`src/rtl/uart_rx_pkg.sv`:
```
// Constants and helpers shared by the UART Rx front end, control FSM and checkers.
package uart_rx_pkg;

  localparam int unsigned PRESCALE_W = 6;
  localparam int unsigned BIT_CNT_W  = 4;

  localparam int unsigned PRESCALE_8  = 8;
  localparam int unsigned PRESCALE_16 = 16;
  localparam int unsigned PRESCALE_32 = 32;

  localparam int unsigned FRAME_BITS_NOPAR = 10;
  localparam int unsigned FRAME_BITS_PAR   = 11;

  // Half of the effective oversampling ratio; unsupported ratios fall back to 8.
  function automatic int unsigned half_prescale(input int unsigned prescale);
    int unsigned half;
    case (prescale)
      PRESCALE_16: half = PRESCALE_16 / 2;
      PRESCALE_32: half = PRESCALE_32 / 2;
      default:     half = PRESCALE_8 / 2;
    endcase
    return half;
  endfunction

  function automatic logic majority3(input logic a, input logic b, input logic c);
    return (a & b) | (a & c) | (b & c);
  endfunction

endpackage

```
`src/rtl/uart_rx_edge_sampler_if.sv`:
```
// Control/status bundle between the Rx control FSM (master) and the edge sampler (slave).
interface uart_rx_edge_sampler_if #(
  parameter int unsigned PRESCALE_W = uart_rx_pkg::PRESCALE_W,
  parameter int unsigned BIT_CNT_W  = uart_rx_pkg::BIT_CNT_W
);

  logic                  S_Data;
  logic [PRESCALE_W-1:0] Prescale;
  logic                  count_EN;
  logic                  S_EN;
  logic [PRESCALE_W-1:0] edge_count;
  logic [BIT_CNT_W-1:0]  bit_count;
  logic                  sampled;
  logic                  sampled_bit;

  modport master (
    output S_Data, Prescale, count_EN, S_EN,
    input  edge_count, bit_count, sampled, sampled_bit
  );

  modport slave (
    input  S_Data, Prescale, count_EN, S_EN,
    output edge_count, bit_count, sampled, sampled_bit
  );

endinterface

```
`src/rtl/uart_rx_edge_counter.sv`:
```
// Edge-within-bit and completed-bit counters with prescale decode; bit count saturates.
module uart_rx_edge_counter #(
  parameter int unsigned PRESCALE_W = uart_rx_pkg::PRESCALE_W,
  parameter int unsigned BIT_CNT_W  = uart_rx_pkg::BIT_CNT_W
) (
  input  logic                  CLK,
  input  logic                  Reset,
  input  logic [PRESCALE_W-1:0] Prescale,
  input  logic                  count_EN,
  output logic [PRESCALE_W-1:0] half_p,
  output logic [PRESCALE_W-1:0] edge_count,
  output logic [BIT_CNT_W-1:0]  bit_count
);
  import uart_rx_pkg::*;

  logic [PRESCALE_W-1:0] edge_q;
  logic [BIT_CNT_W-1:0]  bit_q;
  logic [PRESCALE_W-1:0] last_edge;

  always_comb begin
    half_p    = PRESCALE_W'(half_prescale(int'(Prescale)));
    last_edge = (half_p << 1) - PRESCALE_W'(1);
  end

  always_ff @(posedge CLK or posedge Reset) begin
    if (Reset) begin
      edge_q <= '0;
      bit_q  <= '0;
    end else if (!count_EN) begin
      edge_q <= '0;
      bit_q  <= '0;
    end else if (edge_q == last_edge) begin
      edge_q <= '0;
      if (bit_q != '1) begin
        bit_q <= bit_q + BIT_CNT_W'(1);
      end
    end else begin
      edge_q <= edge_q + PRESCALE_W'(1);
    end
  end

  assign edge_count = edge_q;
  assign bit_count  = bit_q;

endmodule

```
`src/rtl/uart_rx_edge_sampler.sv`:
```
// UART Rx timing front end: three mid-bit samples, majority vote, one-cycle strobe.
// Build option RX_SYNC_EN inserts a 2-flop synchronizer on S_Data.
module uart_rx_edge_sampler #(
  parameter int unsigned PRESCALE_W = uart_rx_pkg::PRESCALE_W,
  parameter int unsigned BIT_CNT_W  = uart_rx_pkg::BIT_CNT_W
) (
  input logic                   CLK,
  input logic                   Reset,
  uart_rx_edge_sampler_if.slave bus
);
  import uart_rx_pkg::*;

  logic [PRESCALE_W-1:0] half_p;
  logic [PRESCALE_W-1:0] edge_count;
  logic [BIT_CNT_W-1:0]  bit_count;
  logic                  line;

  uart_rx_edge_counter #(
    .PRESCALE_W (PRESCALE_W),
    .BIT_CNT_W  (BIT_CNT_W)
  ) u_counter (
    .CLK        (CLK),
    .Reset      (Reset),
    .Prescale   (bus.Prescale),
    .count_EN   (bus.count_EN),
    .half_p     (half_p),
    .edge_count (edge_count),
    .bit_count  (bit_count)
  );

`ifdef RX_SYNC_EN
  logic [1:0] sync_q;

  always_ff @(posedge CLK or posedge Reset) begin
    if (Reset) begin
      sync_q <= 2'b11;
    end else begin
      sync_q <= {sync_q[0], bus.S_Data};
    end
  end

  assign line = sync_q[1];
`else
  assign line = bus.S_Data;
`endif

  logic s0_q, s1_q, s2_q;
  logic armed_q;
  logic sampled_q, sampled_bit_q;
  logic cap_en, at_s0, at_s1, at_s2;
  logic s2_d;

  always_comb begin
    cap_en = bus.count_EN & bus.S_EN;
    at_s0  = (edge_count == half_p - PRESCALE_W'(2));
    at_s1  = (edge_count == half_p - PRESCALE_W'(1));
    at_s2  = (edge_count == half_p);
    s2_d   = (cap_en && at_s2) ? line : s2_q;
  end

  // armed_q tracks an unbroken S_EN window since the s0 capture of this bit.
  always_ff @(posedge CLK or posedge Reset) begin
    if (Reset) begin
      s0_q          <= 1'b1;
      s1_q          <= 1'b1;
      s2_q          <= 1'b1;
      armed_q       <= 1'b0;
      sampled_q     <= 1'b0;
      sampled_bit_q <= 1'b1;
    end else begin
      sampled_q <= 1'b0;
      s2_q      <= s2_d;
      if (!bus.count_EN) begin
        armed_q <= 1'b0;
      end else if (at_s0) begin
        armed_q <= bus.S_EN;
        if (bus.S_EN) begin
          s0_q <= line;
        end
      end else if (at_s1) begin
        armed_q <= armed_q & bus.S_EN;
        if (bus.S_EN) begin
          s1_q <= line;
        end
      end else if (at_s2) begin
        armed_q <= 1'b0;
        if (armed_q && bus.S_EN) begin
          sampled_q     <= 1'b1;
          sampled_bit_q <= majority3(s0_q, s1_q, s2_d);
        end
      end
    end
  end

  assign bus.edge_count  = edge_count;
  assign bus.bit_count   = bit_count;
  assign bus.sampled     = sampled_q & bus.count_EN;
  assign bus.sampled_bit = sampled_bit_q;

endmodule

```
`src/flat_wrapper.sv`:
```
// flat-port wrapper written by rule: the top's interface ports become plain ports
module uart_rx_edge_sampler_flat import uart_rx_pkg::*;
#(
  parameter int unsigned PRESCALE_W = uart_rx_pkg::PRESCALE_W,
  parameter int unsigned BIT_CNT_W  = uart_rx_pkg::BIT_CNT_W
)
  (CLK, Reset, bus_S_Data, bus_Prescale, bus_count_EN, bus_S_EN, bus_edge_count, bus_bit_count, bus_sampled, bus_sampled_bit);
  uart_rx_edge_sampler_if #(.PRESCALE_W(PRESCALE_W), .BIT_CNT_W(BIT_CNT_W)) bus_i ();
  input logic CLK;
  input logic Reset;
  input wire logic [$bits(bus_i.S_Data)-1:0] bus_S_Data;
  input wire logic [$bits(bus_i.Prescale)-1:0] bus_Prescale;
  input wire logic [$bits(bus_i.count_EN)-1:0] bus_count_EN;
  input wire logic [$bits(bus_i.S_EN)-1:0] bus_S_EN;
  output wire logic [$bits(bus_i.edge_count)-1:0] bus_edge_count;
  output wire logic [$bits(bus_i.bit_count)-1:0] bus_bit_count;
  output wire logic [$bits(bus_i.sampled)-1:0] bus_sampled;
  output wire logic [$bits(bus_i.sampled_bit)-1:0] bus_sampled_bit;
  assign bus_i.S_Data = bus_S_Data;
  assign bus_i.Prescale = bus_Prescale;
  assign bus_i.count_EN = bus_count_EN;
  assign bus_i.S_EN = bus_S_EN;
  assign bus_edge_count = bus_i.edge_count;
  assign bus_bit_count = bus_i.bit_count;
  assign bus_sampled = bus_i.sampled;
  assign bus_sampled_bit = bus_i.sampled_bit;
  uart_rx_edge_sampler #(.PRESCALE_W(PRESCALE_W), .BIT_CNT_W(BIT_CNT_W)) u_core (.CLK(CLK), .Reset(Reset), .bus(bus_i));
endmodule
```
`config.mk`:
```
export PLATFORM = asap7
export DESIGN_NAME = uart_rx_edge_sampler_flat
export DESIGN_NICKNAME = d
export VERILOG_FILES = /design/src/rtl/uart_rx_pkg.sv /design/src/rtl/uart_rx_edge_sampler_if.sv /design/src/rtl/uart_rx_edge_counter.sv /design/src/rtl/uart_rx_edge_sampler.sv /design/src/flat_wrapper.sv
export SDC_FILE = /design/constraint.sdc
export NUM_CORES = 1
export LEC_CHECK = 0
export ABC_AREA = 0
export BUFFER_PORTS_ARGS = -buffer_cell BUFx4_ASAP7_75t_R
export CELL_PAD_IN_SITES_DETAIL_PLACEMENT = 0
export CELL_PAD_IN_SITES_GLOBAL_PLACEMENT = 1
export CORE_MARGIN = 2
export CORE_UTILIZATION = 35
export CORNER = WC
export CTS_CLUSTER_DIAMETER = 5
export DETAILED_ROUTE_END_ITERATION = 10
export PLACE_DENSITY_LB_ADDON = 0.1
export SLEW_MARGIN = 5
export SYNTH_ARGS = -nofsm -noshare
export SYNTH_HDL_FRONTEND = slang
export SYNTH_SLANG_ARGS = --single-unit
```
`constraint.sdc`:
```
# times in ps, capacitances in fF
create_clock -name CLK -period 1350 [get_ports CLK]
set_input_delay 405 -clock CLK [delete_from_list [all_inputs] [get_ports CLK]]
set_output_delay 405 -clock CLK [all_outputs]
set_load 1 [all_outputs]
```
`asap7_excerpts/config.mk`:
```
# From asap7/config.mk (excerpt)
# The design's config.mk overrides what is set with ?=.
export DONT_USE_CELLS          = *x1p*_ASAP7* *xp*_ASAP7*
export DONT_USE_CELLS          += SDF* ICG*
export MIN_ROUTING_LAYER       ?= M2
export MIN_CLK_ROUTING_LAYER   ?= M4
export MAX_ROUTING_LAYER       ?= M7
```
`asap7_excerpts/tech.lef`:
```
# From asap7/lef/asap7_tech_1x_201209.lef (excerpt)
LAYER M1
  TYPE ROUTING ;
  DIRECTION VERTICAL ;
  PITCH 0.036 ;
  WIDTH 0.018 ;
END M1
LAYER M2
  TYPE ROUTING ;
  DIRECTION HORIZONTAL ;
  WIDTH 0.018 ;
  PITCH 0.045 0.036 ;
END M2
LAYER M3
  TYPE ROUTING ;
  DIRECTION VERTICAL ;
  PITCH 0.036 ;
  WIDTH 0.018 ;
END M3
LAYER M4
  TYPE ROUTING ;
  DIRECTION HORIZONTAL ;
  PITCH 0.048 ;
  WIDTH 0.024 ;
END M4
LAYER M5
  TYPE ROUTING ;
  DIRECTION VERTICAL ;
  PITCH 0.048 ;
  WIDTH 0.024 ;
END M5
LAYER M6
  TYPE ROUTING ;
  DIRECTION HORIZONTAL ;
  PITCH 0.064 ;
  WIDTH 0.032 ;
END M6
LAYER M7
  TYPE ROUTING ;
  DIRECTION VERTICAL ;
  PITCH 0.064 ;
  WIDTH 0.032 ;
  TYPE ROUTING ;
  DIRECTION VERTICAL ;
END M7
# From asap7/lef/asap7sc7p5t_28_R_1x_220121a.lef (excerpt)
SITE asap7sc7p5t
  CLASS CORE ;
  SIZE 0.054 BY 0.270 ;
END asap7sc7p5t
```
`asap7_excerpts/setRC.tcl`:
```
# From asap7/setRC.tcl (excerpt)
# Resistance in kohm and capacitance in fF, per um of wire. Final timing uses extracted values instead.
set_layer_rc -layer M2 -resistance 4.62311E-02 -capacitance 1.84542E-01
set_layer_rc -layer M3 -resistance 3.63251E-02 -capacitance 1.53955E-01
set_layer_rc -layer M4 -resistance 2.03083E-02 -capacitance 1.89434E-01
set_layer_rc -layer M5 -resistance 1.93005E-02 -capacitance 1.71593E-01
set_layer_rc -layer M6 -resistance 1.18619E-02 -capacitance 1.76146E-01
set_layer_rc -layer M7 -resistance 1.25311E-02 -capacitance 1.47030E-01
set_wire_rc -signal -resistance 3.23151E-02 -capacitance 1.73323E-01
set_wire_rc -clock -resistance 5.13971E-02 -capacitance 1.44549E-01
```
`asap7_excerpts/cells.lib`:
```
/* Parts of the Liberty data used for synthesis and timing (excerpt, values as in the source).
   Cells: for some kinds of gate, the type with the most instances after synthesis of run 1. It also
   covers part of the worst setup path after layout of run 1. Delay tables are given for some arcs
   of that path. All files have the units and conditions of the first. Everything else is left out.
   */
/* asap7/lib/NLDM/asap7sc7p5t_INVBUF_RVT_SS_nldm_220122.lib.gz */
library (asap7sc7p5t_INVBUF_RVT_SS_nldm_211120) {
  delay_model : table_lookup;
  capacitive_load_unit (1,ff);
  leakage_power_unit : "1pW";
  time_unit : "1ps";
  voltage_unit : "1V";
  input_threshold_pct_fall : 50;
  input_threshold_pct_rise : 50;
  nom_temperature : 100;
  nom_voltage : 0.63;
  output_threshold_pct_fall : 50;
  output_threshold_pct_rise : 50;
  slew_lower_threshold_pct_fall : 10;
  slew_lower_threshold_pct_rise : 10;
  slew_upper_threshold_pct_fall : 90;
  slew_upper_threshold_pct_rise : 90;
  operating_conditions (PVT_0P63V_100C) {
    process : 1;
    temperature : 100;
    voltage : 0.63;
  }
  lu_table_template (delay_template_7x7_x1) {
    variable_1 : input_net_transition;
    variable_2 : total_output_net_capacitance;
  }
  cell (INVx1_ASAP7_75t_R) {
    area : 0.04374;
    leakage_power () {
      value : 707.158;
    }
    pin (Y) {
      direction : output;
      function : "!A";
      timing () {
        related_pin : "A";
        timing_sense : negative_unate;
        timing_type : combinational;
        cell_rise (delay_template_7x7_x1) {
          index_1 ("5, 10, 20, 40, 80, 160, 320");
          index_2 ("0.72, 1.44, 2.88, 5.76, 11.52, 23.04, 46.08");
          values ( \
            "9.93603, 14.6233, 23.8787, 42.3144, 79.1168, 152.711, 299.817", \
            "11.7055, 16.4251, 25.6911, 44.1006, 80.8881, 154.471, 301.598", \
            "15.21, 20.0288, 29.3156, 47.7034, 84.4857, 158.116, 305.027", \
            "20.1677, 26.8262, 36.9058, 55.3468, 92.0173, 165.379, 312.396", \
            "26.7299, 36.0015, 49.924, 70.5385, 107.323, 180.453, 327.172", \
            "35.0102, 47.861, 67.3146, 96.2208, 137.845, 211.234, 357.597", \
            "45.5214, 63.2034, 89.6068, 130.32, 188.379, 272.288, 419.513" \
          );
        }
      }
    }
    pin (A) {
      direction : input;
      capacitance : 0.578766;
    }
  }
}
/* asap7/lib/NLDM/asap7sc7p5t_SEQ_RVT_SS_nldm_220123.lib */
library (asap7sc7p5t_SEQ_RVT_SS_nldm_220123) {
  cell (DFFASRHQNx1_ASAP7_75t_R) {
    area : 0.37908;
    leakage_power () {
      value : 4004.39;
    }
    pin (QN) {
      direction : output;
      function : "IQN";
    }
    pin (CLK) {
      direction : input;
      capacitance : 0.433982;
    }
    pin (D) {
      direction : input;
      capacitance : 0.527811;
    }
    pin (RESETN) {
      direction : input;
      capacitance : 0.704025;
    }
    pin (SETN) {
      direction : input;
      capacitance : 1.02641;
    }
    ff (IQN,IQNN) {
      clear : "!SETN";
      clocked_on : "CLK";
      next_state : "!D";
      preset : "!RESETN";
    }
  }
}
/* asap7/lib/NLDM/asap7sc7p5t_SIMPLE_RVT_SS_nldm_211120.lib.gz */
library (asap7sc7p5t_SIMPLE_RVT_SS_nldm_211120) {
  lu_table_template (delay_template_7x7_x1) {
    variable_1 : input_net_transition;
    variable_2 : total_output_net_capacitance;
  }
  cell (NAND2x1_ASAP7_75t_R) {
    area : 0.08748;
    leakage_power () {
      value : 1019.9;
    }
    pin (Y) {
      direction : output;
      function : "(!A) + (!B)";
    }
    pin (A) {
      direction : input;
      capacitance : 0.924899;
    }
    pin (B) {
      direction : input;
      capacitance : 0.924444;
    }
  }
  cell (NOR2x1_ASAP7_75t_R) {
    area : 0.08748;
    pin (Y) {
      direction : output;
      function : "(!A * !B)";
      timing () {
        related_pin : "B";
        timing_sense : negative_unate;
        timing_type : combinational;
        cell_fall (delay_template_7x7_x1) {
          index_1 ("5, 10, 20, 40, 80, 160, 320");
          index_2 ("0.72, 1.44, 2.88, 5.76, 11.52, 23.04, 46.08");
          values ( \
            "10.1934, 13.9223, 20.9734, 34.9962, 62.8774, 118.555, 229.875", \
            "11.8605, 15.5936, 22.746, 36.7519, 64.6009, 120.45, 231.687", \
            "15.4593, 19.281, 26.4083, 40.5106, 68.3756, 124.102, 235.211", \
            "20.5977, 25.8017, 33.9297, 48.0459, 75.9674, 131.651, 242.712", \
            "27.8939, 35.2207, 46.3748, 63.4005, 91.3216, 146.939, 257.706", \
            "38.4387, 48.4326, 64.1508, 87.6635, 122.453, 178.686, 287.481", \
            "53.7454, 67.3051, 89.0294, 120.683, 169.392, 239.551, 352.34" \
          );
        }
      }
    }
    pin (A) {
      direction : input;
      capacitance : 0.940205;
    }
    pin (B) {
      direction : input;
      capacitance : 0.955654;
    }
  }
}
```
## Use of the excerpt's cells after synthesis of run 1

Instances and area:

| library cell | count | area of all instances (um^2) |
|---|---|---|
| INVx1 | 20 | 0.875 |
| DFFASRHQNx1 | 16 | 6.065 |
| NAND2x1 | 8 | 0.700 |
| NOR2x1 | 7 | 0.612 |
| types not in the excerpt (28) | 78 | 8.573 |
| total | 129 | 16.825 |

## Cell delays on the worst setup path of the routed design of run 1

Loads are pin plus wire capacitance. Wire resistance can move a delay away from a plain table lookup.

- Kind: input to output
- Input arrival: 405.0 ps

Arc by arc:

| library cell | timing arc | edges | wire delay to the input (ps) | input slew (ps) | fanout | load (fF) | cell delay (ps) | arrival at the output (ps) |
|---|---|---|---|---|---|---|---|---|
| BUFx4 | A->Y | fall->fall | 0.1 | 0.3 | 11 | 7.44 | 45.7 | 450.8 |
| INVx1 | A->Y | fall->rise | 0.6 | 33.3 | 2 | 2.12 | 29.2 | 480.5 |
| NOR2x1 | B->Y | rise->fall | 0.1 | 38.7 | 1 | 0.52 | 18.9 | 499.5 |
| BUFx4 | A->Y | fall->fall | 0.0 | 18.7 | 1 | 1.25 | 41.2 | 540.8 |

- Data arrival time: 540.9 ps
- Required time: 945.0 ps
- Setup slack: 404.1 ps

==> results by stage, run 1 <==
Run:
- The max-cap violation count is 0.

Power:
- The post-route total power is 0.0000230 W.
- In this run the static leakage power is between 200 and 250 nW.
- The worst voltage drop across the vdd grid is 206 uV.
- The total power divided by cell area is about 1100 nW/um2.

Route:
- The first-pass iteration count of the detailed router is 3.
- The DRC marker count from the first detailed-route iteration is 46.
- The routed wire length is around 340 um.
- After detailed routing, the number of vias per cell comes to 5.84.
- The post-detailed-route count of antenna-violating nets is 0.
- The routed layout has between 1000 and 1500 vias.
- The routed wire length per instance is roughly 1.6 um.
- For this run, design rule violations remaining after detail routing come to 0.

Synth:
- The proportion of synthesized chip area in sequential cells is 0.360.
- Counting distinct cell types in the post-synthesis netlist gives 32.
- By area the synthesized netlist is led by DFFASRHQNx1, INVx1, NAND2x1.
- The count of warnings emitted by yosys is 1.
- The total standard cell area after synthesis is 16.8 um2.
- The flip-flop and latch count after synthesis is 16.
- The synthesized instance count is ~130.
- The cell type with the highest aggregate area in the netlist is DFFASRHQNx1.
- Of the post-synthesis cell area, the dominant cell type holds 0.360.
- The mean instance size in the synthesized netlist is 0.130 um2.

Clock tree:
- The quantity of hold-fixing buffers added after cts is 0.
- The clock-pin transition on the worst setup and hold timing paths is roughly 43 ps.
- The number of buffers created by CTS is 3.
- The tree is rooted in a BUFx2.
- The clock tree from TritonCTS is built.
- Clock latency on the worst-skew pair, taken at its later pin, is 65 ps.
- The total of cells resized after clock tree synthesis is 0.
- The clock net in this run drives a total of 16 sinks.
- Buffers added to address setup during post-CTS repair amount to 0.
- In this run the number of H-tree levels came out at 1.
- The longest clock path from root to sink contains 2 buffers.

STA:
- The final-report hold violation count came to 0.
- The max-slew violation total from the final report is 0.
- The final period demand of the worst path is about 950 ps.
- The relative slew slack is 0.271.
- Across all setup checks in the final design, the least slack found is between 400 and 500 ps.
- At the pin with the least slew margin, the transition time is between 200 and 250 ps.
- The timing-limited maximum frequency is around 1.1 GHz.
- Clock skew on the completed layout was measured at around 5.4 ps.
- The post-route setup TNS is 0 ps.
- The setup-violating endpoint count in the final report is 0.
- The portion of the clock cycle consumed by the worst path in the final layout is 0.701.
- Setup repair after global routing left no endpoint under its margin.
- On the final layout, the worst hold slack is 93.9 ps.

Floorplan:
- The floorplan die height is approximately 11 um.
- The cell row count is 25.
- The area enclosed by the die boundary is about 120 um2.
- The placeable core area is ~46 um2.
- The starting density of the core is 0.363.
- The number of top-level pins is 23.
- The width of the chip is between 10 and 15 um.

Placed design:
- The HPWL reported at the end of detailed placement is 275 um.
- The total of buffers placed on input and output ports is 22.
- The placer's final routability congestion estimate is 0.535.
- The worst slack after detailed placement is around 400 ps.

Worst hold path:
- The path category of the worst min-delay check is flip-flop to flip-flop.
- The end point of the worst hold path is u_core.u_counter.bit_count[3].
- Counting instances, the worst hold path has a depth of 1.
- The hold path startpoint is u_core.u_counter.bit_count[3].

Worst setup path:
- The number of cells on the worst reg-to-reg path is 6.
- Across all register-to-register paths, the minimum setup slack is 873 ps.
- The worst path required time is around 950 ps.
- The category of the most critical setup path is primary input to output port.
- The largest fanout of any net on the critical path is 11.
- The type of destination of the critical path is an output port.
- At the worst endpoint, the arrival time is between 500 and 600 ps.
- The capture point of the worst reg-to-reg path is u_core.bus.sampled_bit.
- The reg-to-reg startpoint is u_core.u_counter.edge_count[0].
- The critical path startpoint category is a primary input.

Finish:
- The final layout contains approximately 170 nets.
- The area growth from synthesis to layout is 23.4%.
- The number of antenna diodes in the final layout is 0.
- The library cell used most frequently in the layout, excluding fill and tap cells, is BUFx4.
- In the layout the commonest cells are BUFx4, INVx1, DFFASRHQNx1, TIEHIx1.
- The count of filler cells inserted in the layout is approximately 260.
- In the final layout, the share of cells above drive strength 1 is 0.311.

Status:
- The run finished with clean final reports.

Global routing:
- Entering global routing, the biggest net connects 17 pins.
- The first global-routing pass estimated between 500 and 600 um of wire.
- The residual overflow from global routing is 0.
- For this run, the total global-route usage over all layers was measured as 0.0341.
- The via count of the first global-routing pass is 1118.
## kinds of logic (layout without fill, tap and decap cells)
family | count (synthesis) | count (layout) | synth area share
simple gates | 54 | 54 | 0.308
buf+inv | 31 | 48 | 0.107
compound gates | 24 | 24 | 0.192
flops | 16 | 16 | 0.360
xor+xnor | 3 | 3 | 0.0286
other cells | 1 | 16 | 0.00260
## layer usage
metal / share of wire / vias to the layer above / track usage / routed length (um)
M7: 0 / - / 0 / 0
M6: 0 / 0 / 0 / 0
M5: 0.024 / 2 / 0.0146 / 8
M4: 0.083 / 10 / 0.0168 / 28
M3: 0.46 / 52 / 0.0604 / 154
M2: 0.43 / 671 / 0.0753 / 146
M1: - / 497 / - / -
## through the flow
stage	cell area, um2	util	std cells
finish	20.8	0.449	211
global route	20.8	0.449	211
CTS	20.8	0.449	211
detailed placement	20.4	0.440	207
global placement	20.4	0.440	207
floorplan	17.5	-	144
## synthesized netlist by cell type
cell type    count
OA211x2          4
OAI22x1          1
OR2x2            1
INVx2            2
TIEHIx1          1
OAI21x1          4
BUFx6f           2
BUFx3            1
OA31x2           3
NAND2x1          8
OR5x1            3
AO31x2           1
NOR3x1           1
AND3x1           7
OR3x1            8
AND5x1           4
AO21x1           4
NOR2x1           7
AOI21x1          1
XOR2x2           1
AND4x1           4
XNOR2x2          2
OA21x2           3
BUFx2            6
INVx1           20
OR2x4            1
OR4x1            4
AO221x1          2
AOI221x1         1
OR5x2            1
DFFASRHQNx1     16
AND2x2           5
## layout make-up
class                   count  area, um2  share of cell area
clock buffers               4      0.394              0.0190
flip-flops and latches     16       6.07               0.292
multi-input cells          81       8.91               0.429
repair buffers             22       2.25               0.108
inverters                  22      0.991              0.0478
tie cells                  16      0.700              0.0337
well taps                  50       1.46              0.0702
## how the worst max path moves through the flow
stage | cells after the start | from | to
after detailed placement | 4 | bus_count_EN | bus_sampled
final | 4 | bus_count_EN | bus_sampled
after global routing | 4 | bus_count_EN | bus_sampled
after global placement | 4 | bus_count_EN | bus_sampled
after floorplan | 3 | bus_count_EN | bus_sampled
after CTS | 4 | bus_count_EN | bus_sampled
## state kept, by name (all words and copies together), names as in the netlist
name,flops
u_core.u_counter.edge_count,6
u_core.armed_q,1
u_core.u_counter.bit_count,4
u_core.sampled_q,1
u_core.s1_q,1
u_core.bus.sampled_bit,1
u_core.s0_q,1
u_core.s2_q,1
## where the power goes
group,switching [W],internal (W),leakage (nW)
Sequential,0.000000718,0.00000860,32.0
Clock,0.00000343,0.00000373,6.13
Combinational,0.00000305,0.00000326,193
## worst max-delay path, stage by stage
cell and delay [ps]:
BUFx4 46, INVx1 29, NOR2x1 19, BUFx4 41
Power figures use the tool's default switching activity.
==> inputs of run 2 (changes only) <==
Settings changed: ABC_AREA 0 to 1.
Clock period 1350 ps to 930 ps, I/O delays scaled along.
==> results by stage, run 2 <==
Worst setup path:
- The worst setup path is launched from a primary input.
- The largest fanout of any net on the critical path came to 8 (-3).
- The worst path required time is 651 ps (-294 ps).
- The data arrival time at the worst-slack endpoint is 427 ps (-114 ps).
- STA classifies the critical path endpoint as an output port.
- The signal on the critical path passes through BUFx4, INVx1, NOR2x1, BUFx4.
- The standard cell with the maximum stage delay on the critical path is BUFx4.
- The register-to-register setup slack was 518 ps (-355 ps).
- The largest stage delay on the critical path came to 44 ps (about the same).
- In this design, the critical path's most frequently occurring cell is BUFx4.
- The category of the most critical setup path is primary input to output port.

Synth:
- The primary flip-flop cell chosen by synthesis mapping is DFFASRHQNx1.
- The adder and majority cell fraction of the synthesized area is 0 (unchanged).
- In the post-synthesis netlist, the biggest area contributors are DFFASRHQNx1, NAND2x1, NOR2x1.
- Of all cell types, the one taking the most synthesized area is DFFASRHQNx1.
- The total standard cell area after synthesis came to 16.3 um2 (-3.3%).
- The simple-gate area share of the yosys netlist is 0.366 (+0.0571).
- The most common cell in the synthesized netlist is INVx1.
- The flip-flop and latch count after synthesis was 16 (unchanged).
- By area, the combinational part of the netlist is dominated by simple AND/OR/NAND/NOR gates.
- The xor-xnor portion of the synthesized cell area came to 0.0394 (+0.0108).
- The mean instance size in the synthesized netlist is 0.130 um2 (-0.20%).
- The portion of synthesized cell area occupied by the leading cell type is 0.373 (+0.0123).
- The complex-gate fraction of the synthesized area is 0.139 (-0.0535).
- The number of distinct library cells after synthesis is 23 (-28%).
- The commonest cells after synthesis are INVx1, DFFASRHQNx1, NAND2x1, NOR2x1, OAI21x1.
- The count of warnings emitted by yosys is 1 (unchanged).
- The fraction of registers with async set/reset is 1.00 (unchanged).
- The synthesized instance count is 125 (-3.1%).
- The proportion of synthesized chip area in sequential cells was 0.373 (+0.0123).

Finish:
- The number of nets in the layout came to 177 (+2.3%).
- The count of filler cells inserted in the layout was 258 (+0.39%).
- The flip-flop count of the largest register after layout is 6 (unchanged).
- The number of standard cells in the final layout excluding fillers is 212 (+0.47%).
- The ratio of cells with drive above 1 in the final layout is 0.317 (+0.00651).
- The library cell used most frequently in the layout, excluding fill and tap cells, is BUFx4.
- Compared with the post-synthesis result, the final layout area differs by 27.3%.
- The number of antenna repair diodes was 0 (unchanged).
- Leaving out fill and tap cells, the most frequent cells in the layout are BUFx4, INVx1, DFFASRHQNx1, TIEHIx1.

Floorplan:
- The starting density of the core was 0.372 (+0.00853).
- The placeable core area was 43.7 um2 (-5.5%).
- The cell row count is 24 (-4.0%).
- The width of the chip is 10.8 um (-1.1%).
- The number of top-level pins is 23 (unchanged).
- The floorplan die height was 10.8 um (-1.1%).
- The area enclosed by the die boundary is 117 um2 (-2.1%).

Global routing:
- The pin count of the biggest net entering global routing came to 17 (unchanged).
- The via count of the first global-routing pass was 1071 (-4.2%).
- The all-layer global routing usage is 0.0334 (-0.000700).
- The first-pass GRT wire length is 488 um (-9.1%).
- The residual overflow from global routing is 0 (unchanged).

STA:
- The setup-violating endpoint count in the final report is 0 (unchanged).
- The post-route setup TNS is 0 ps (unchanged).
- The actual transition at the worst max-transition pin was 232 ps (-1.40 ps).
- The routed design could run at a clock period as short as 706 ps.
- The final-report hold violation count was 0 (unchanged).
- The max-slew violation total from the final report is 0 (unchanged).
- The portion of the clock cycle consumed by the worst path in the final layout is 0.759.
- The timing-limited maximum frequency is 1.42 GHz.
- The worst setup skew after layout is 5.21 ps (-0.181 ps).
- Setup repair after global routing left no endpoint under its margin.
- The worst path setup slack after routing is 224 ps (-180 ps).
- The relative slew slack was 0.275 (+0.00439).

Power:
- The worst voltage drop across the vdd grid was 384 uV (+86%).
- The leakage power summed over all cells is 227 nW (-1.8%).
- The total power divided by cell area is 1610 nW/um2 (+45%).

Route:
- The routed wire length per instance was 1.40 um (-13%).
- The DRC violation count after routing is 0 (unchanged).
- The DRC marker count from the first detailed-route iteration is 21 (-54%).
- The routed wire length is 296 um (-12%).
- The routed via count came to 1111 (-9.8%).
- The post-detailed-route count of antenna-violating nets is 0 (unchanged).
- The ratio of routed vias to standard cells is 5.24 (-10%).
- The first-pass iteration count of the detailed router came to 2 (-1).

Clock tree:
- The clock latency reported for the late side of the worst-skew pair is 64 ps (about the same).
- The H-tree level count was 1 (unchanged).
- The clock sink count is 16 (unchanged).
- The number of buffers created by CTS is 3 (unchanged).
- The number of post-CTS setup repair buffers is 0 (unchanged).
- The clock-pin transition on the worst setup and hold timing paths is 41 ps (-2 ps).
- Clock tree synthesis selected as its root buffer the cell BUFx2.
- The deepest clock path buffer count is 2 (unchanged).
- The total of cells resized after clock tree synthesis is 0 (unchanged).
- TritonCTS built the clock tree.
- The quantity of hold-fixing buffers added after cts is 0 (unchanged).

Worst hold path:
- The path category of the worst min-delay check is flip-flop to flip-flop.

Placed design:
- The HPWL reported at the end of detailed placement was 253 um (-7.8%).
- The placer's final routability congestion estimate was 0.521 (-2.5%).
- The total of buffers placed on input and output ports came to 22 (unchanged).
- The worst slack after detailed placement is 223 ps (-180 ps).
- The total placed cells including tap cells is 209 (+0.97%).

Run:
- The max-cap violation count is 0 (unchanged).

Status:
- The flow ran to the end, and the final reports show no timing, DRC or antenna violations.
run 2: worst max-delay path, delay by kind of cell:
| family | cells | cell delay (ps) |
|---|---|---|
| buffers and inverters | 3 | 123 |
| and+or+nand+nor | 1 | 23 |
run 2: power breakdown:
part / internal (W) / leakage, nW / switching, W
clock network: 0.00000260 / 2.83 / 0.00000474
registers: 0.0000133 / 34.2 / 0.00000166
logic: 0.00000520 / 190 / 0.00000569
total: 0.0000211 / 227 / 0.0000121
run 2: path summary, 6_finish.rpt:
check                                                     from                             to  cells after the start
worst max-delay path                              bus_count_EN                    bus_sampled                      4
worst min-delay path                            u_core.armed_q                 u_core.armed_q                      1
worst max register to register  u_core.u_counter.edge_count[4]  u_core.u_counter.bit_count[1]                      8
worst min register to register                  u_core.armed_q                 u_core.armed_q                      1
max in group asynchronous                                Reset                    u_core.s2_q                      2
min in group asynchronous                                Reset  u_core.u_counter.bit_count[0]                      2
run 2: cell type report:
| class | instances | area (um2) | share of cell area |
|---|---|---|---|
| tap | 48 | 1.40 | 0.0676 |
| timing repair buffer | 22 | 2.25 | 0.108 |
| sequential | 16 | 6.07 | 0.293 |
| tie | 16 | 0.700 | 0.0338 |
| multi-input combinational | 81 | 8.85 | 0.427 |
| inverter | 26 | 1.24 | 0.0598 |
| clock buffer | 3 | 0.219 | 0.0106 |
run 2: metal layers:
metal / up-vias / part of all wire / track usage / routed length, um
M1: 450 / - / - / -
M2: 593 / 0.41 / 0.0737 / 121
M3: 55 / 0.42 / 0.0560 / 125
M4: 13 / 0.10 / 0.0188 / 31
M5: 0 / 0.057 / 0.0164 / 17
M6: 0 / 0 / 0 / 0
M7: - / 0 / 0 / 0
run 2: through the flow:
| stage | instance area (um2) | util | hold slack, ps | power, W |
|---|---|---|---|---|
| floorplan | 16.9 | - | 79.2 | 0.0000235 |
| global placement | 20.5 | 0.469 | 82.9 | 0.0000264 |
| detailed placement | 20.5 | 0.469 | 82.0 | 0.0000264 |
| CTS | 20.7 | 0.474 | 82.9 | 0.0000339 |
| global route | 20.7 | 0.474 | 88.6 | 0.0000351 |
| finish | 20.7 | 0.474 | 83.6 | 0.0000334 |
run 2: cells by family after synthesis:
| family | count (synthesis) |
|---|---|
| other | 1 |
| AOI/OAI and AO/OA | 21 |
| DFF | 16 |
| and+or+nand+nor | 56 |
| buffers and inverters | 27 |
| xor gates and xnor gates | 4 |
==> inputs of run 3 (changes only) <==
Settings changed: ABC_AREA 1 to 0.
Clock period 930 ps to 670 ps, I/O delays scaled along.
==> results by stage, run 3 (synthesis results as in run 1) <==
Worst setup path:
- The reg-to-reg startpoint is u_core.u_counter.edge_count[0].
- The kind of cell with the highest combined delay on the critical path is buffers and inverters.
- The standard cell with the maximum stage delay on the critical path is BUFx4.
- The data arrival time at the worst-slack endpoint is 338 ps (-88 ps).
- The worst path required time is 469 ps (-182 ps).
- The launching instance or port of the critical path is bus_count_EN.
- The worst setup path is captured at an output port.
- The largest fanout of any net on the critical path came to 11 (+3).
- The buffer and inverter count on the worst path is 3 (unchanged).
- The critical path startpoint category is a primary input.
- The largest stage delay on the critical path came to 46 ps (+2 ps).
- Walking the worst path, the cells encountered are BUFx4, INVx1, NOR2x1, BUFx4.
- Among the stages of the critical path, the cell type that occurs most often is BUFx4.
- By startpoint and endpoint, the worst setup path is classified as primary input to output port.

STA:
- The final period demand of the worst path is roughly 540 ps.
- The max-slew violation total from the final report is 0 (unchanged).
- The portion of the clock cycle consumed by the worst path in the final layout is 0.805.
- The final-report hold violation count is 0 (unchanged).
- The final-layout worst hold slack is 93.9 ps (+10.3 ps).
- The worst setup skew after layout is 5.52 ps (+0.309 ps).
- The actual transition at the worst max-transition pin came to 234 ps (+2.23 ps).
- The timing-limited maximum frequency is ~1.9 GHz.
- The relative slew slack is 0.268 (-0.00696).
- The post-route setup TNS is 0 ps (unchanged).
- Setup repair after global routing left no endpoint under its margin.
- The worst path setup slack after routing was 131 ps (-93.5 ps).
- The setup-violating endpoint count in the final report is 0 (unchanged).

Clock tree:
- The clock latency reported for the late side of the worst-skew pair is 66 ps (+2 ps).
- The clock tree from TritonCTS is built.
- The clock sink count is 16 (unchanged).
- The tree is rooted in a BUFx2.
- The number of buffers created by CTS was 3 (unchanged).
- The quantity of hold-fixing buffers added after cts came to 0 (unchanged).
- The number of post-CTS setup repair buffers was 0 (unchanged).
- The total of cells resized after clock tree synthesis is 0 (unchanged).
- The H-tree level count is 1 (unchanged).
- The clock-pin transition on the worst setup and hold timing paths is 44 ps (+3 ps).
- The deepest clock path buffer count is 2 (unchanged).

Finish:
- Compared with the post-synthesis result, the final layout area differs by 23.4%.
- The leading cell type in the layout, fill and taps excluded is BUFx4.
- The number of antenna repair diodes came to 0 (unchanged).
- In the layout the commonest cells are BUFx4, INVx1, DFFASRHQNx1, TIEHIx1.
- The count of filler cells inserted in the layout is 251 (-2.7%).
- The flip-flop count of the largest register after layout is 6 (unchanged).
- The ratio of cells with drive above 1 in the final layout came to 0.311 (-0.00651).
- The number of nets in the layout was 173 (-2.3%).

Floorplan:
- The starting density of the core is 0.363 (-0.00853).
- The floorplan die height was 10.9 um (+1.1%).
- The area enclosed by the die boundary is 120 um2 (+2.1%).
- The cell row count is 25 (+4.2%).
- The width of the chip came to 10.9 um (+1.1%).
- The number of top-level pins is 23 (unchanged).
- The placeable core area came to 46.3 um2 (+5.8%).

Status:
- The flow ran to the end, and the final reports show no timing, DRC or antenna violations.

Global routing:
- The all-layer global routing usage was 0.0361 (+0.00276).
- The pin count of the biggest net entering global routing is 17 (unchanged).
- The residual overflow from global routing came to 0 (unchanged).
- The via count of the first global-routing pass is 1175 (+9.7%).
- The first-pass GRT wire length is 572 um (+17%).

Run:
- The max-cap violation count was 0 (unchanged).

Placed design:
- The HPWL reported at the end of detailed placement is 277 um (+9.3%).
- The worst slack after detailed placement is 61.7 ps (-161 ps).
- The placer's final routability congestion estimate is 0.507 (-2.7%).
- The total of buffers placed on input and output ports is 22 (unchanged).

Route:
- The M4 wirelength from detailed routing is 27 um (-13%).
- The total routed wire length on the M2 layer is 144 um (+19%).
- The post-detailed-route count of antenna-violating nets is 0 (unchanged).
- The DRC violation count after routing is 0 (unchanged).
- The ratio of routed vias to standard cells is 5.88 (+12%).
- The wire length on M3 is 156 um (+25%).
- The routed via count is 1240 (+12%).
- The first-pass iteration count of the detailed router is 2 (unchanged).
- The routed wire length is 341 um (+15%).
- The routed wire length per instance is 1.62 um (+16%).
- The DRC marker count from the first detailed-route iteration is 52 (+150%).

Worst hold path:
- The hold path startpoint is u_core.u_counter.bit_count[3].
- The path category of the worst min-delay check is flip-flop to flip-flop.

Power:
- The worst voltage drop across the vdd grid is 623 uV (+62%).
- The total power divided by cell area was 2240 nW/um2 (+39%).
- The leakage power summed over all cells is 231 nW (+1.8%).
## run 3: changes by cell type in the layout (fill, tap and decap cells not counted), moves of 4 or more
cell,before,now
NAND3x1,4,0
NOR2x2,4,0
AND4x1,0,4
OA211x2,0,4
OAI21x1,8,4
AOI21x1,5,1
AND5x1,0,4
NOR2x1,11,7
## run 3: cell type report
| class | instances | area [um2] | share of cell area |
|---|---|---|---|
| Timing Repair Buffer | 22 | 2.25 | 0.108 |
| Tap cell | 50 | 1.46 | 0.0702 |
| Tie cell | 16 | 0.700 | 0.0337 |
| Multi-Input combinational cell | 81 | 8.91 | 0.429 |
| Clock buffer | 4 | 0.394 | 0.0190 |
| Sequential cell | 16 | 6.07 | 0.292 |
| Inverter | 22 | 0.991 | 0.0478 |
## run 3: power breakdown
part	switching (W)	internal, W	total, W
Clock	0.00000718	0.00000751	0.0000147
Sequential	0.00000145	0.0000173	0.0000188
Combinational	0.00000616	0.00000656	0.0000129
Total	0.0000148	0.0000314	0.0000464
## run 3: metrics by stage
stage,std cells,total power (W),util,instance area [um2]
2_1_floorplan,144,0.0000293,-,17.5
4_1_cts,211,0.0000469,0.449,20.8
3_5_place_dp,207,0.0000323,0.440,20.4
3_3_place_gp,207,0.0000322,0.440,20.4
6_report,211,0.0000464,0.449,20.8
5_1_grt,211,0.0000487,0.449,20.8
## run 3: final timing paths
| path | endpoint | slack [ps] | depth (start not counted) |
|---|---|---|---|
| setup / recovery | bus_sampled | 131 | 4 |
| min in group asynchronous | u_core.sampled_q | 198 | 2 |
| setup reg to reg | u_core.bus.sampled_bit | 195 | 6 |
| max in group asynchronous | u_core.s0_q | 369 | 2 |
| hold / removal | u_core.u_counter.bit_count[3] | 94 | 1 |
| hold reg to reg | u_core.u_counter.bit_count[3] | 94 | 1 |
## run 3: worst reg2reg max path, delay by kind of cell, from the launching register on
| family | cells | stage delay, ps |
|---|---|---|
| simple gates | 3 | 207 |
| compound gates | 3 | 132 |
| flops | 1 | 131 |
## run 3: metal layers
layer / global-route usage / up-vias
M7: 0 / -
M6: 0 / 0
M5: 0.0163 / 2
M4: 0.0149 / 11
M3: 0.0642 / 61
M2: 0.0815 / 669
M1: - / 497
